--- src/rtl/ultrasonic_pkg.sv ---
// ultrasonic_pkg: shared types and defaults for the ultrasonic ranger.
// Holds the FSM state enum, timing defaults and a bank slice helper.
package ultrasonic_pkg;

   typedef enum logic [2:0] {
      S_IDLE,
      S_TRIG,
      S_WAIT_RISE,
      S_WAIT_FALL,
      S_REPORT,
      S_GUARD
   } state_e;

   localparam int unsigned DEF_TRIG_US     = 10;
   localparam int unsigned DEF_RISE_TMO_US = 30000;
   localparam int unsigned DEF_FALL_TMO_US = 25000;
   localparam int unsigned DEF_GUARD_US    = 2000;
   localparam int unsigned DEF_CM_DIV      = 58;

   // Low bit of channel k inside a packed bank of w-bit fields
   function automatic int unsigned slice_lo(
      input int unsigned k,
      input int unsigned w
   );
      return k * w;
   endfunction

endpackage

--- src/rtl/echo_sync.sv ---
// echo_sync: two-flop synchroniser for one echo line plus edge pulses.
// Ports: clk_1mhz, nrst, echo_i (async) -> rise_o, fall_o (1-cycle pulses).
module echo_sync (
   input  logic clk_1mhz,
   input  logic nrst,
   input  logic echo_i,
   output logic rise_o,
   output logic fall_o
);

   logic s1_q;
   logic s2_q;
   logic s3_q;

   always_ff @(posedge clk_1mhz or negedge nrst) begin
      if (!nrst) begin
         s1_q <= 1'b0;
         s2_q <= 1'b0;
         s3_q <= 1'b0;
      end else begin
         s1_q <= echo_i;
         s2_q <= s1_q;
         s3_q <= s2_q;
      end
   end

   // s2_q is the synchronised level; s3_q its previous value
   assign rise_o = s2_q & ~s3_q;
   assign fall_o = ~s2_q & s3_q;

endmodule

--- src/rtl/ultrasonic_ranger_mc.sv ---
// ultrasonic_ranger_mc: round-robin HC-SR04 ranging engine, echo width to cm.
// Ports: start/echo in; trigger, busy, res_* strobe, dist_cm bank, err out.
module ultrasonic_ranger_mc
   import ultrasonic_pkg::*;
#(
   parameter int unsigned NCH         = 4,
   parameter int unsigned TRIG_US     = DEF_TRIG_US,
   parameter int unsigned RISE_TMO_US = DEF_RISE_TMO_US,
   parameter int unsigned FALL_TMO_US = DEF_FALL_TMO_US,
   parameter int unsigned GUARD_US    = DEF_GUARD_US,
   parameter int unsigned CM_DIV      = DEF_CM_DIV,
   parameter int unsigned DIST_W      = 9,
   parameter int unsigned CNT_W       = 16,
   localparam int unsigned CHW = (NCH > 1) ? $clog2(NCH) : 1
) (
   input  logic                  clk_1mhz,
   input  logic                  nrst,
   input  logic                  start,
   input  logic [NCH-1:0]        echo,
   output logic [NCH-1:0]        trigger,
   output logic                  busy,
   output logic                  res_valid,
   output logic [CHW-1:0]        res_ch,
   output logic [DIST_W-1:0]     res_cm,
   output logic                  res_err,
   output logic [NCH*DIST_W-1:0] dist_cm,
   output logic [NCH-1:0]        err
);

   localparam int unsigned SUB_W = (CM_DIV > 1) ? $clog2(CM_DIV) : 1;

   localparam logic [CNT_W-1:0] TRIG_LAST  = CNT_W'(TRIG_US - 1);
   localparam logic [CNT_W-1:0] RISE_LAST  = CNT_W'(RISE_TMO_US - 1);
   localparam logic [CNT_W-1:0] FALL_LAST  = CNT_W'(FALL_TMO_US - 1);
   localparam logic [CNT_W-1:0] GUARD_LAST = CNT_W'(GUARD_US - 1);
   localparam logic [SUB_W-1:0] SUB_LAST   = SUB_W'(CM_DIV - 1);
   localparam logic [CHW-1:0]   CH_LAST    = CHW'(NCH - 1);

   logic [NCH-1:0] rise;
   logic [NCH-1:0] fall;

   for (genvar k = 0; k < NCH; k++) begin : g_sync
      echo_sync u_sync (
         .clk_1mhz (clk_1mhz),
         .nrst     (nrst),
         .echo_i   (echo[k]),
         .rise_o   (rise[k]),
         .fall_o   (fall[k])
      );
   end

   state_e                state_q, state_d;
   logic [CHW-1:0]        ch_q, ch_d;
   logic [CNT_W-1:0]      timer_q, timer_d;
   logic [SUB_W-1:0]      sub_q, sub_d;
   logic [DIST_W-1:0]     cm_q, cm_d;
   logic                  tmo_q, tmo_d;
   logic [NCH*DIST_W-1:0] dist_q, dist_d;
   logic [NCH-1:0]        err_q, err_d;

   always_ff @(posedge clk_1mhz or negedge nrst) begin
      if (!nrst) begin
         state_q <= S_IDLE;
         ch_q    <= '0;
         timer_q <= '0;
         sub_q   <= '0;
         cm_q    <= '0;
         tmo_q   <= 1'b0;
         dist_q  <= '0;
         err_q   <= '0;
      end else begin
         state_q <= state_d;
         ch_q    <= ch_d;
         timer_q <= timer_d;
         sub_q   <= sub_d;
         cm_q    <= cm_d;
         tmo_q   <= tmo_d;
         dist_q  <= dist_d;
         err_q   <= err_d;
      end
   end

   always_comb begin
      state_d = state_q;
      ch_d    = ch_q;
      timer_d = timer_q;
      sub_d   = sub_q;
      cm_d    = cm_q;
      tmo_d   = tmo_q;
      dist_d  = dist_q;
      err_d   = err_q;
      unique case (state_q)
         S_IDLE: begin
            if (start) begin
               ch_d    = '0;
               timer_d = '0;
               state_d = S_TRIG;
            end
         end
         S_TRIG: begin
            if (timer_q == TRIG_LAST) begin
               timer_d = '0;
               state_d = S_WAIT_RISE;
            end else begin
               timer_d = timer_q + 1'b1;
            end
         end
         S_WAIT_RISE: begin
            if (rise[ch_q]) begin
               timer_d = '0;
               sub_d   = '0;
               cm_d    = '0;
               tmo_d   = 1'b0;
               state_d = S_WAIT_FALL;
            end else if (timer_q == RISE_LAST) begin
               tmo_d   = 1'b1;
               state_d = S_REPORT;
            end else begin
               timer_d = timer_q + 1'b1;
            end
         end
         S_WAIT_FALL: begin
            // Counting also on the fall cycle makes the count equal
            // the number of synchronised high cycles.
            timer_d = timer_q + 1'b1;
            if (sub_q == SUB_LAST) begin
               sub_d = '0;
               if (cm_q != '1) cm_d = cm_q + 1'b1;
            end else begin
               sub_d = sub_q + 1'b1;
            end
            if (fall[ch_q]) begin
               state_d = S_REPORT;
            end else if (timer_q == FALL_LAST) begin
               tmo_d   = 1'b1;
               state_d = S_REPORT;
            end
         end
         S_REPORT: begin
            timer_d = '0;
            state_d = S_GUARD;
            if (tmo_q) begin
               err_d[ch_q] = 1'b1;
            end else begin
               err_d[ch_q] = 1'b0;
               dist_d[slice_lo(32'(ch_q), DIST_W) +: DIST_W] = cm_q;
            end
         end
         S_GUARD: begin
            if (timer_q == GUARD_LAST) begin
               timer_d = '0;
               if (ch_q == CH_LAST) begin
                  state_d = S_IDLE;
               end else begin
                  ch_d    = ch_q + 1'b1;
                  state_d = S_TRIG;
               end
            end else begin
               timer_d = timer_q + 1'b1;
            end
         end
         default: state_d = S_IDLE;
      endcase
   end

   always_comb begin
      trigger   = '0;
      res_valid = 1'b0;
      res_ch    = '0;
      res_cm    = '0;
      res_err   = 1'b0;
      unique case (state_q)
         S_TRIG: trigger[ch_q] = 1'b1;
         S_REPORT: begin
            res_valid = 1'b1;
            res_ch    = ch_q;
            res_err   = tmo_q;
            res_cm    = tmo_q ? '0 : cm_q;
         end
         default: ;
      endcase
   end

   assign busy    = (state_q != S_IDLE);
   assign dist_cm = dist_q;
   assign err     = err_q;

endmodule
--- config.mk ---
export PLATFORM = asap7
export DESIGN_NAME = ultrasonic_ranger_mc
export DESIGN_NICKNAME = d
export VERILOG_FILES = /design/src/rtl/ultrasonic_pkg.sv /design/src/rtl/echo_sync.sv /design/src/rtl/ultrasonic_ranger_mc.sv
export SDC_FILE = /design/constraint.sdc
export NUM_CORES = 1
export LEC_CHECK = 0
export BUFFER_PORTS_ARGS = -buffer_cell BUFx2_ASAP7_75t_R
export CORE_ASPECT_RATIO = 0.6
export CORE_UTILIZATION = 40
export CORNER = TC
export DETAILED_ROUTE_END_ITERATION = 6
export REMOVE_ABC_BUFFERS = 1
export SLEW_MARGIN = 20
export SYNTH_ARGS = -nofsm -noshare
export SYNTH_HDL_FRONTEND = slang
export SYNTH_SLANG_ARGS = --single-unit
export TNS_END_PERCENT = 30
--- constraint.sdc ---
# times in ps, capacitances in fF
create_clock -name clk_1mhz -period 445 [get_ports clk_1mhz]
set_clock_uncertainty 20 [all_clocks]
set_input_delay 66.75 -clock clk_1mhz [delete_from_list [all_inputs] [get_ports clk_1mhz]]
set_output_delay 66.75 -clock clk_1mhz [all_outputs]
set_load 1 [all_outputs]
# Word level (Yosys, flattened, before mapping)
# Index checks and enable logic that the tools add are counted.
# W data, S select, Z words.
dict set report totals {
  in_bits 7
  reg_bits 89
  rom_bits 0
  ramBits 0
  wordCells 132
  out_inout_bits 58
  latchBits 0
  n_memories 0
}
dict set report classes {
  bitwise 20
  n_addsub 5
  n_lt_le_gt_ge 2
  n_shift 2
  reduce_logical 13
  div 0
  mul 1
  mux 45
  n_eq_ne 24
}
# operator n
set ops {}
lappend ops {{$pmux W16 S6} 1}
lappend ops {{$mux W16} 5}
lappend ops {{$mux W9} 5}
lappend ops {{$bwmux W36} 1}
lappend ops {{$shift A9 B34 Y36 const A} 1}
lappend ops {{$shiftx A9 B34 Y36} 1}
lappend ops {{$neg A6 Y34} 1}
lappend ops {{$eq A16 B15 Y1 const B} 2}
lappend ops {{$mux W3} 7}
lappend ops {{$ne A2 B2 Y1 const B} 9}
lappend ops {{$pmux W3 S6} 1}
lappend ops {{$pmux W9 S2} 1}
lappend ops {{$add A16 B1 Y16 const B} 1}
lappend ops {{$eq A16 B11 Y1 const B} 1}
lappend ops {{$eq A16 B4 Y1 const B} 1}
lappend ops {{$mux W6} 2}
lappend ops {{$pmux W6 S2} 1}
lappend ops {{$reduce_and A4 Y1} 3}
lappend ops {{$mux W1} 10}
lappend ops {{$add A9 B1 Y9 const B} 1}
lappend ops {{$ne A3 B3 Y1 const B} 3}
lappend ops {{$ne A9 B9 Y1 const B} 1}
lappend ops {{$not A1 Y1} 9}
lappend ops {{$and A1 B1 Y1} 8}
lappend ops {{27 further kinds} 36}

# Depth between registers and ports, before layout
# Gate-level depths: netlist of run 1.
dict set report logic_depth {
  depth_word 7
  depth_mapped 9
  ltp_nobuf 7
}

# By module
# Synthesis of run 1 repeated with hierarchy kept, for this count alone.
dict set report hier_totals {
  hier_cells 504
  area_unflattened_um2 70.246
}
# mod cells_per_inst n_inst seq_area_each_um2 area_per_inst_um2
set by_module_without_submodules {}
lappend by_module_without_submodules {ultrasonic_ranger_mc 472 1 29.189 64.065}
lappend by_module_without_submodules {echo_sync 8 4 1.137 1.545}

# Worst setup path after synthesis of run 1
# Ideal clock, no wire load.
dict set report synth_path {
  kind {register to register}
  from {register timer_q[10]}
  to {register timer_q[15]}
  t_arrival_ps 311.0
  slack_ps 95.6
  setup_time_ps 18.5
  synth_period_minus_slack_ps 349.4
  required_time_ps 406.5
  path_stages_with_launch 7
  path_buffers 0
  cell_sequence {DFFASRHQNx1 -> OR5x1 -> OR5x1 -> OR3x1 -> OR3x1 -> XOR2x2 -> AND2x4}
}
dict set report synth_via {
  elab_chain_len 4
  word_cells_on_any_way 11
  cone_classes {add/sub (1); eq/ne (4); mux (5); reduce/logical (1)}
}
# item line
set synth_lines {}
lappend synth_lines {{start: declaration} ultrasonic_ranger_mc.sv:54} ;# logic [CNT_W-1:0] timer_q, timer_d;
lappend synth_lines {{start signal: assignment} ultrasonic_ranger_mc.sv:74} ;# timer_q <= timer_d;
lappend synth_lines {{$add A16 B1 Y16} -}
lappend synth_lines {{$mux W16} ultrasonic_ranger_mc.sv:115} ;# end else if (timer_q == RISE_LAST) begin
lappend synth_lines {{$mux W16} ultrasonic_ranger_mc.sv:109} ;# if (rise[ch_q]) begin
lappend synth_lines {{$pmux W16 S6} ultrasonic_ranger_mc.sv:92} ;# unique case (state_q)
# Several ways; a longest one is shown, not always the timed one. The select of a mux whose other input is x is not followed.
# A chain may end at the register's enable or synchronous reset.

# Worst setup path in the final report of run 1
dict set report layout_path {
  from {register state_q[2]}
  to {output port res_cm[0]}
}
dict set report layout_via {
  elab_chain_len 2
}
# item line
set layout_lines {}
lappend layout_lines {{start: declaration} ultrasonic_ranger_mc.sv:52} ;# state_e state_q, state_d;
lappend layout_lines {{start signal: assignment} ultrasonic_ranger_mc.sv:72} ;# state_q <= state_d;
lappend layout_lines {{$eq A3 B3 Y1} ultrasonic_ranger_mc.sv:172} ;# unique case (state_q)
lappend layout_lines {{$mux W9} ultrasonic_ranger_mc.sv:172}
lappend layout_lines {{end: declaration} ultrasonic_ranger_mc.sv:24} ;# output logic [DIST_W-1:0] res_cm,
# No other way between the ends.

==> run_results.csv, run 1 <==
group,metric,value,unit
synth,ys.warnings.count,1,
route,firstDrtPassIters,4,
worst_setup_path,critical_path_class,"reg2out",
pwr,p_total,0.000824,W
status,status,"finished, final reports clean",
floorplanning,die_width,18.8,um
synth,syn_avg_cell_area,0.142,um^2
synth,syn_inst,481,
worst_setup_path,worst_ep_arrival_time,337,ps
route,drt_wl_total,1.46,mm
worst_setup_path,path_max_fanout,14,
placement,port_buffers,64,
finish,nets,647,
finish,syn2layout_area_growth,17.7,%
placement,dp.cells,694,
grt,overflow,0,
sta,slew_headroom,62.9,%
clocking,cts-buffers-inserted,9,
synth,seq_area_frac_synth,49.6,%
route,m2Wirelength,616,um
synth,ys_async_sr_fraction,100,%
floorplanning,die_h,12.1,um
clocking,clock_path_buffers,2,
grt,grt_pass1_wl,2.35,mm
floorplanning,ioPinCount,65,
synth,yosys.area_share.simple,25.4,%
pwr,powerDensity,10300,nW/um^2
sta,fin_setup_tns,0,ps
floorplanning,start_util,40.6,%
clocking,cts.sinks,89,
worst_setup_path,critical_path_buf_inv_count,2,
clocking,clk_transition_reported_paths,26,ps
synth,synth_largest_area_cell,"DFFASRHQNx1",
grt,first_global_vias,4522,
clocking,h-tree-depth,3,
worst_setup_path,critPathLaunchType,"flip-flop",
synth,yosys.area_share.xor_xnor,0.707,%
grt,grt_use_total,8.04,%
route,vias,5027,
sta,fin_crit_sh,95.3,%
sta,max_freq,2360,MHz
min_path,hold_path_class,"in2async",
synth,synthTopCellsByArea,"DFFASRHQNx1 (50%), AND3x1 (6.0%), AOI21x1 (5.3%), INVx1 (4.7%), NAND2x1 (4.1%)",
route,wl_m3,641,um
sta,post-route-min-period,424,ps
clocking,cts_tree,"done",
placement,dp_hpwl,1.09,mm
worst_setup_path,cp_slowest_cell,"DFFASRHQNx1",
floorplanning,fp.coreArea,168,um^2
route,drc,0,
sta,maxSlewViolCount,0,
finish,final_cells,718,
route,avgViaCountPerCell,7.00,
synth,synthAdderAreaFrac,0,%
worst_setup_path,crit_required,358,ps
grt,grt_max_degree,54,
pwr,leakagePower,59.0,nW
synth,synth_compound_area_share,15.8,%
floorplanning,rows,37,
clocking,clk_latency,66,ps
finish,antenna_cells,0,
synth,ys_seq_elements,89,
route,antenna_left,0,
worst_setup_path,path_cells,"INVx1 > AND3x2 > NAND2x1 > NOR2x1 > BUFx2",
route,wire_per_inst,2.04,um
worst_setup_path,slowest_delay,85,ps
clocking,cts_setup_buffers,0,
floorplanning,die_area,228,um^2
placement,gp_congestion,0.581,
route,wl_m4,162,um
run,drv_cap,0,
synth,synthesis.area,68.1,um^2
synth,synth_comb_area_leader,"simple AND/OR/NAND/NOR gates",
synth,synth_top_area_share,49.6,%
sta,tightestPinTransition,119,ps
route,drt_iter0_drc,152,
pwr,ir_drop,2.37,mV
clocking,root_buffer,"BUFx4",
synth,synth_ff_type,"DFFASRHQNx1",
sta,rsz0062_at_grt,"no",
sta,hold_violations,0,
worst_setup_path,path_delay_family,"simple AND/OR/NAND/NOR gates",
finish,drive_above_1_share,27.2,%
sta,final-setup-viol-count,0,
worst_setup_path,crit_path_end_kind,"output port",
synth,synth_cell_types,33,
## metal layers
layer / up-vias / GRT usage [%] / share of wire [%]
M7: - / 0 / 0
M6: 0 / 0 / 0.14
M5: 3 / 1.66 / 2.7
M4: 60 / 2.56 / 11
M3: 349 / 14.2 / 44
M2: 2779 / 21.2 / 42
M1: 1836 / - / -
## layout by cell type (no fill, tap or decap), drive strengths merged, types with 14 or more instances in the layout
cell,synthesis,layout
NOR2,14,14
AND2,18,18
OA21,23,23
TIEHI,1,89
AND3,55,55
OR3,25,25
OR4,16,16
DFFASRHQN,89,89
INV,74,77
NAND2,32,32
AOI21,31,31
BUF,30,102
AO21,19,19
## worst register-to-register path: stages (launching register included)
cell         delay (ps)
DFFASRHQNx1          89
INVx1                25
AND5x1               44
AND5x1               50
AO21x1               69
BUFx3                47
OR3x1                20
AND3x2               27
## cells by family after synthesis
family          Yosys count
compound gates           97
buf+inv                 104
xor+xnor                  3
simple gates            187
flops                    89
other cells               1
## report_power, final
part           switching [W]  internal [W]
clock              0.0000802     0.0000610
sequential         0.0000422      0.000251
combinational       0.000215      0.000174
## final cells by class
type                            instances  area (um^2)
Tap cell                               74         2.16
Timing Repair Buffer                   90         6.88
Tie cell                               89         3.89
Clock inverter                          3        0.277
Fill cell                             897         87.7
Clock buffer                           12         1.40
Sequential cell                        89         33.7
Inverter                               74         3.25
Multi-Input combinational cell        287         28.5
## state kept, by name, indices dropped and copies added, names as in the netlist
signal and count:
tmo_q 1, err 4, g_sync.u_sync.s2_q 4, g_sync.u_sync.s3_q 4, cm_q 9, state_q 3, g_sync.u_sync.s1_q 4, dist_cm 36
ch_q 2, sub_q 6, timer_q 16
## cell usage after synthesis (all sizes together), types with 14 or more instances
master,number
OA21,23
BUF,30
NOR2,14
DFFASRHQN,89
OR3,25
AOI21,31
AO21,19
AND3,55
OR4,16
AND2,18
INV,74
NAND2,32
## stage by stage
stage,utilization [%],setup slack [ps],hold slack (ps),instance area (um^2)
finish,47.8,20.9,9.12,80.1
global placement,46.4,51.9,26.7,77.8
floorplan,-,24.6,25.6,69.4
detailed placement,46.4,45.0,27.7,77.8
CTS,47.8,20.9,9.15,80.1
global route,47.8,7.58,8.66,80.1
## final timing paths
path,cells past startpoint,slack (ps),end,from
min in group clk_1mhz,3,14,g_sync[1].u_sync.s1_q$_DFF_PN0_,echo[1]
hold / removal,2,9,g_sync[0].u_sync.s1_q$_DFF_PN0_,nrst
hold reg to reg,1,20,g_sync[3].u_sync.s2_q$_DFF_PN0_,g_sync[3].u_sync.s1_q$_DFF_PN0_
setup / recovery,5,21,res_cm[0],state_q[2]$_DFFE_PN0P_
max in group asynchronous,3,295,dist_cm[6]$_DFFE_PN0P_,nrst
setup reg to reg,7,35,timer_q[12]$_DFFE_PN0P_,timer_q[8]$_DFFE_PN0P_
## repair_timing
item,in CTS,in global routing
hold buffers,9,0
gates resized for setup,1,0
hold endpoints to repair,40,0
setup endpoints to repair,7,0
No activity file was read; power rests on OpenSTA's default activity.
==> inputs of run 2 (changes only) <==
clock period = 505 ps   (was 445 ps; I/O delays follow)
==> run_results.csv, run 2 (synthesized netlist as in run 1, its figures left out) <==
group,metric,value,unit
sta,tightestPinTransition,165,ps
floorplanning,die_width,18.8,um
sta,post-route-min-period,463,ps
pwr,powerDensity,9040,nW/um^2
min_path,hold_path_class,"in2async",
sta,hold_violations,0,
grt,grt_pass1_wl,2.26,mm
pwr,p_total,0.000721,W
clocking,clock_path_buffers,2,
grt,first_global_vias,4280,
status,status,"finished, final reports clean",
sta,fin_setup_tns,0,ps
floorplanning,die_h,12.1,um
clocking,cts_tree,"done",
route,vias,4922,
sta,final-setup-viol-count,0,
finish,largest_reg_flops,36,
route,firstDrtPassIters,3,
floorplanning,rows,37,
grt,grt_use_total,7.72,%
sta,maxSlewViolCount,0,
worst_setup_path,worst_ep_arrival_time,367,ps
clocking,cts.sinks,89,
floorplanning,die_area,228,um^2
floorplanning,ioPinCount,65,
sta,fin_crit_sh,91.7,%
run,drv_cap,0,
worst_setup_path,critical_path_class,"reg2out",
clocking,h-tree-depth,3,
route,avgViaCountPerCell,6.92,
finish,final_cells,711,
pwr,ir_drop,2.55,mV
finish,fillers,886,
finish,layout_common_cells,"DFFASRHQNx1 (89), TIEHIx1 (89), BUFx2 (75)",
placement,dp_hpwl,1.04,mm
placement,port_buffers,64,
sta,slew_headroom,48.4,%
clocking,clk_latency,66,ps
finish,nets,639,
clocking,clk_transition_reported_paths,26,ps
route,wire_per_inst,2.00,um
grt,grt_max_degree,89,
worst_setup_path,critPathLaunchType,"flip-flop",
route,antenna_left,0,
finish,antenna_cells,0,
worst_setup_path,crit_required,409,ps
worst_setup_path,crit_path_end_kind,"output port",
placement,dp.cells,684,
floorplanning,fp.coreArea,168,um^2
sta,max_freq,2160,MHz
clocking,root_buffer,"BUFx4",
route,drc,0,
finish,drive_above_1_share,26.2,%
clocking,cts-buffers-inserted,9,
grt,overflow,0,
pwr,leakagePower,58.1,nW
route,drt_iter0_drc,106,
worst_setup_path,path_max_fanout,14,
placement,gp_congestion,0.581,
route,drt_wl_total,1.42,mm
sta,rsz0062_at_grt,"no",
clocking,cts_repair_resize_count,0,
finish,syn2layout_area_growth,17.2,%
floorplanning,start_util,40.6,%
## run 2: layout make-up
cell class | count | area [um^2] | area share, %
Multi-Input combinational cell | 287 | 28.5 | 35.7
Tap cell | 74 | 2.16 | 2.70
Timing Repair Buffer | 82 | 6.52 | 8.17
Sequential cell | 89 | 33.7 | 42.3
Clock buffer | 13 | 1.47 | 1.85
Clock inverter | 3 | 0.262 | 0.329
Inverter | 74 | 3.25 | 4.07
Tie cell | 89 | 3.89 | 4.88
## run 2: final timing paths
path,startpoint,endpoint,slack (ps),depth (start not counted)
worst max-delay path,state_q[2]$_DFFE_PN0P_,res_cm[4],42,5
worst min-delay path,nrst,g_sync[0].u_sync.s1_q$_DFF_PN0_,7,3
worst max register to register,ch_q[0]$_DFFE_PN0P_,timer_q[6]$_DFFE_PN0P_,64,8
worst min register to register,g_sync[0].u_sync.s1_q$_DFF_PN0_,g_sync[0].u_sync.s2_q$_DFF_PN0_,25,1
max in group asynchronous,nrst,timer_q[6]$_DFFE_PN0P_,345,4
min in group clk_1mhz,echo[2],g_sync[2].u_sync.s1_q$_DFF_PN0_,21,3
## run 2: routing by layer
layer	global-route usage, %	vias to the layer above	routed length (um)
M5	1.53	0	34
M1	-	1821	-
M4	2.68	54	138
M6	0	0	0
M7	0	-	0
M3	13.3	338	611
M2	20.6	2709	639
## run 2: worst max-delay path, stage by stage (launching register included)
cell and delay [ps]:
DFFASRHQNx1 86, INVx1 41, AND3x1 76, NAND2x1 54, NOR2x1 19, BUFx2 23
## run 2: stage by stage
step                setup slack [ps]  hold WS [ps]  area [um^2]  utilization, %
global route                    24.7          1.82         79.8            47.6
floorplan                       84.6          26.6         69.4               -
CTS                             43.3          2.05         79.1            47.1
detailed placement              73.4          27.2         76.9            45.8
finish                          41.8          6.60         79.8            47.6
global placement                82.8          27.0         76.9            45.8
## run 2: where the power goes
group          internal (W)  switching [W]  total, W
Combinational      0.000148       0.000178  0.000327
Sequential         0.000222      0.0000460  0.000268
Clock             0.0000555      0.0000710  0.000126
## run 2: repair_timing
action                    4_1_cts  5_1_grt
hold buffers                    6        4
setup buffers                   0        0
hold endpoints to repair        5        4
==> inputs of run 3 (changes only) <==
CORE_UTILIZATION = 37   (was 40)
==> run_results.csv, run 3 (synthesized netlist as in run 1, its figures left out) <==
group,metric,value,unit
status,status,"finished, final reports clean",
run,drv_cap,0,
sta,fin_crit_sh,93.1,%
route,vias,4870,
floorplanning,rows,38,
worst_setup_path,cp-endpoint,"res_cm[4]",
clocking,clk_latency,67,ps
placement,dp.cells,684,
worst_setup_path,crit_path_end_kind,"output port",
grt,grt_max_degree,69,
grt,overflow,0,
finish,nets,634,
placement,port_buffers,64,
worst_setup_path,critPathLaunchType,"flip-flop",
worst_setup_path,path_max_fanout,14,
finish,antenna_cells,0,
clocking,cts_setup_buffers,0,
worst_setup_path,worst_ep_arrival_time,375,ps
sta,max_freq,2130,MHz
sta,tightestPinTransition,247,ps
sta,slew_headroom,23.0,%
route,drt_wl_total,1.43,mm
route,drc,0,
finish,syn2layout_area_growth,15.7,%
clocking,clk_transition_reported_paths,28,ps
pwr,ir_drop,2.38,mV
clocking,cts.sinks,89,
grt,grt_pass1_wl,2.25,mm
sta,maxSlewViolCount,0,
clocking,h-tree-depth,3,
clocking,cts_tree,"done",
clocking,cts-hold-fix-buffers,4,
clocking,cts-buffers-inserted,9,
sta,finalWorstSetupSlack,34.7,ps
min_path,hold_path_class,"in2async",
floorplanning,die_width,19.5,um
pwr,powerDensity,8950,nW/um^2
route,drt_iter0_drc,125,
clocking,clock_path_buffers,2,
grt,first_global_vias,4254,
placement,dp_hpwl,1.06,mm
sta,fin_setup_tns,0,ps
clocking,cts_repair_resize_count,0,
finish,final_cells,707,
route,wire_per_inst,2.03,um
worst_setup_path,startpoint,"state_q[2]$_DFFE_PN0P_",
worst_setup_path,rr_startpoint,"state_q[1]$_DFFE_PN0P_",
floorplanning,die_area,244,um^2
sta,rsz0062_at_grt,"no",
grt,grt_use_total,7.33,%
worst_setup_path,crit_required,409,ps
floorplanning,die_h,12.5,um
route,firstDrtPassIters,4,
route,avgViaCountPerCell,6.89,
floorplanning,fp.coreArea,179,um^2
pwr,leakagePower,56.4,nW
sta,final-setup-viol-count,0,
worst_setup_path,r2r_end,"timer_q[11]$_DFFE_PN0P_",
route,antenna_left,0,
clocking,root_buffer,"BUFx4",
pwr,p_total,0.000705,W
finish,drive_above_1_share,25.5,%
placement,gp_congestion,0.543,
finish,layout_common_cells,"DFFASRHQNx1 (89), TIEHIx1 (89), INVx1 (73)",
floorplanning,ioPinCount,65,
finish,largest_reg_flops,36,
finish,finish.utilization,44.0,%
worst_setup_path,rr_worst_depth,7,
placement,dp_slack,80.9,ps
worst_setup_path,critical_path_class,"reg2out",
sta,post-route-min-period,470,ps
worst_setup_path,ff2ff_setup_slack,66,ps
finish,fillers,938,
sta,hold_violations,0,
floorplanning,start_util,38.0,%
## run 3: changes by cell type in the layout (fill, tap and decap cells not counted)
cell / delta
BUFx24: -1
BUFx6f: -1
INVx4: +3
INVx5: -1
BUFx2: -4
BUFx10: -2
BUFx3: -1
INVx6: +1
## run 3: cell type report
type	instances	area, um^2	area share [%]
multi-input cells	287	28.5	36.2
clock inverters	6	0.539	0.685
well taps	76	2.22	2.81
tie cells	89	3.89	4.94
flip-flops and latches	89	33.7	42.8
repair buffers	77	5.70	7.24
clock buffers	9	0.919	1.17
inverters	74	3.25	4.13
## run 3: where the power goes
group / internal [W] / switching (W)
registers: 0.000222 / 0.0000471
clock network: 0.0000383 / 0.0000749
logic: 0.000146 / 0.000178
total: 0.000405 / 0.000300
## run 3: per-stage QoR
step           area [um^2]  hold WS [ps]
2_1_floorplan         69.4          26.6
3_3_place_gp          76.7          27.0
3_5_place_dp          76.7          27.2
4_1_cts               78.5          1.23
5_1_grt               78.8          10.6
6_report              78.8          4.69
## run 3: worst min path at each step
stage	from	end	slack [ps]	depth (start not counted)
after floorplan	g_sync[0].u_sync.s1_q$_DFF_PN0_	g_sync[0].u_sync.s2_q$_DFF_PN0_	27	1
after global placement	g_sync[2].u_sync.s1_q$_DFF_PN0_	g_sync[2].u_sync.s2_q$_DFF_PN0_	27	1
after detailed placement	g_sync[1].u_sync.s1_q$_DFF_PN0_	g_sync[1].u_sync.s2_q$_DFF_PN0_	27	1
after CTS	echo[2]	g_sync[2].u_sync.s1_q$_DFF_PN0_	1	2
after global routing	nrst	dist_cm[13]$_DFFE_PN0P_	11	1
final	nrst	dist_cm[10]$_DFFE_PN0P_	5	1
## run 3: layer usage
metal | share of wire, % | wire length (um) | up-vias | global-route usage, %
M7 | 0 | 0 | - | 0
M6 | 0 | 0 | 0 | 0
M5 | 3.3 | 47 | 0 | 1.69
M4 | 9.7 | 139 | 54 | 2.39
M3 | 42 | 606 | 321 | 12.8
M2 | 45 | 640 | 2685 | 19.2
M1 | - | - | 1810 | -
## run 3: critical path: stages, from the launching register on
cell and delay, ps:
DFFASRHQNx1 88, INVx1 42, AND3x1 78, NAND2x1 54, NOR2x1 20, BUFx2 23
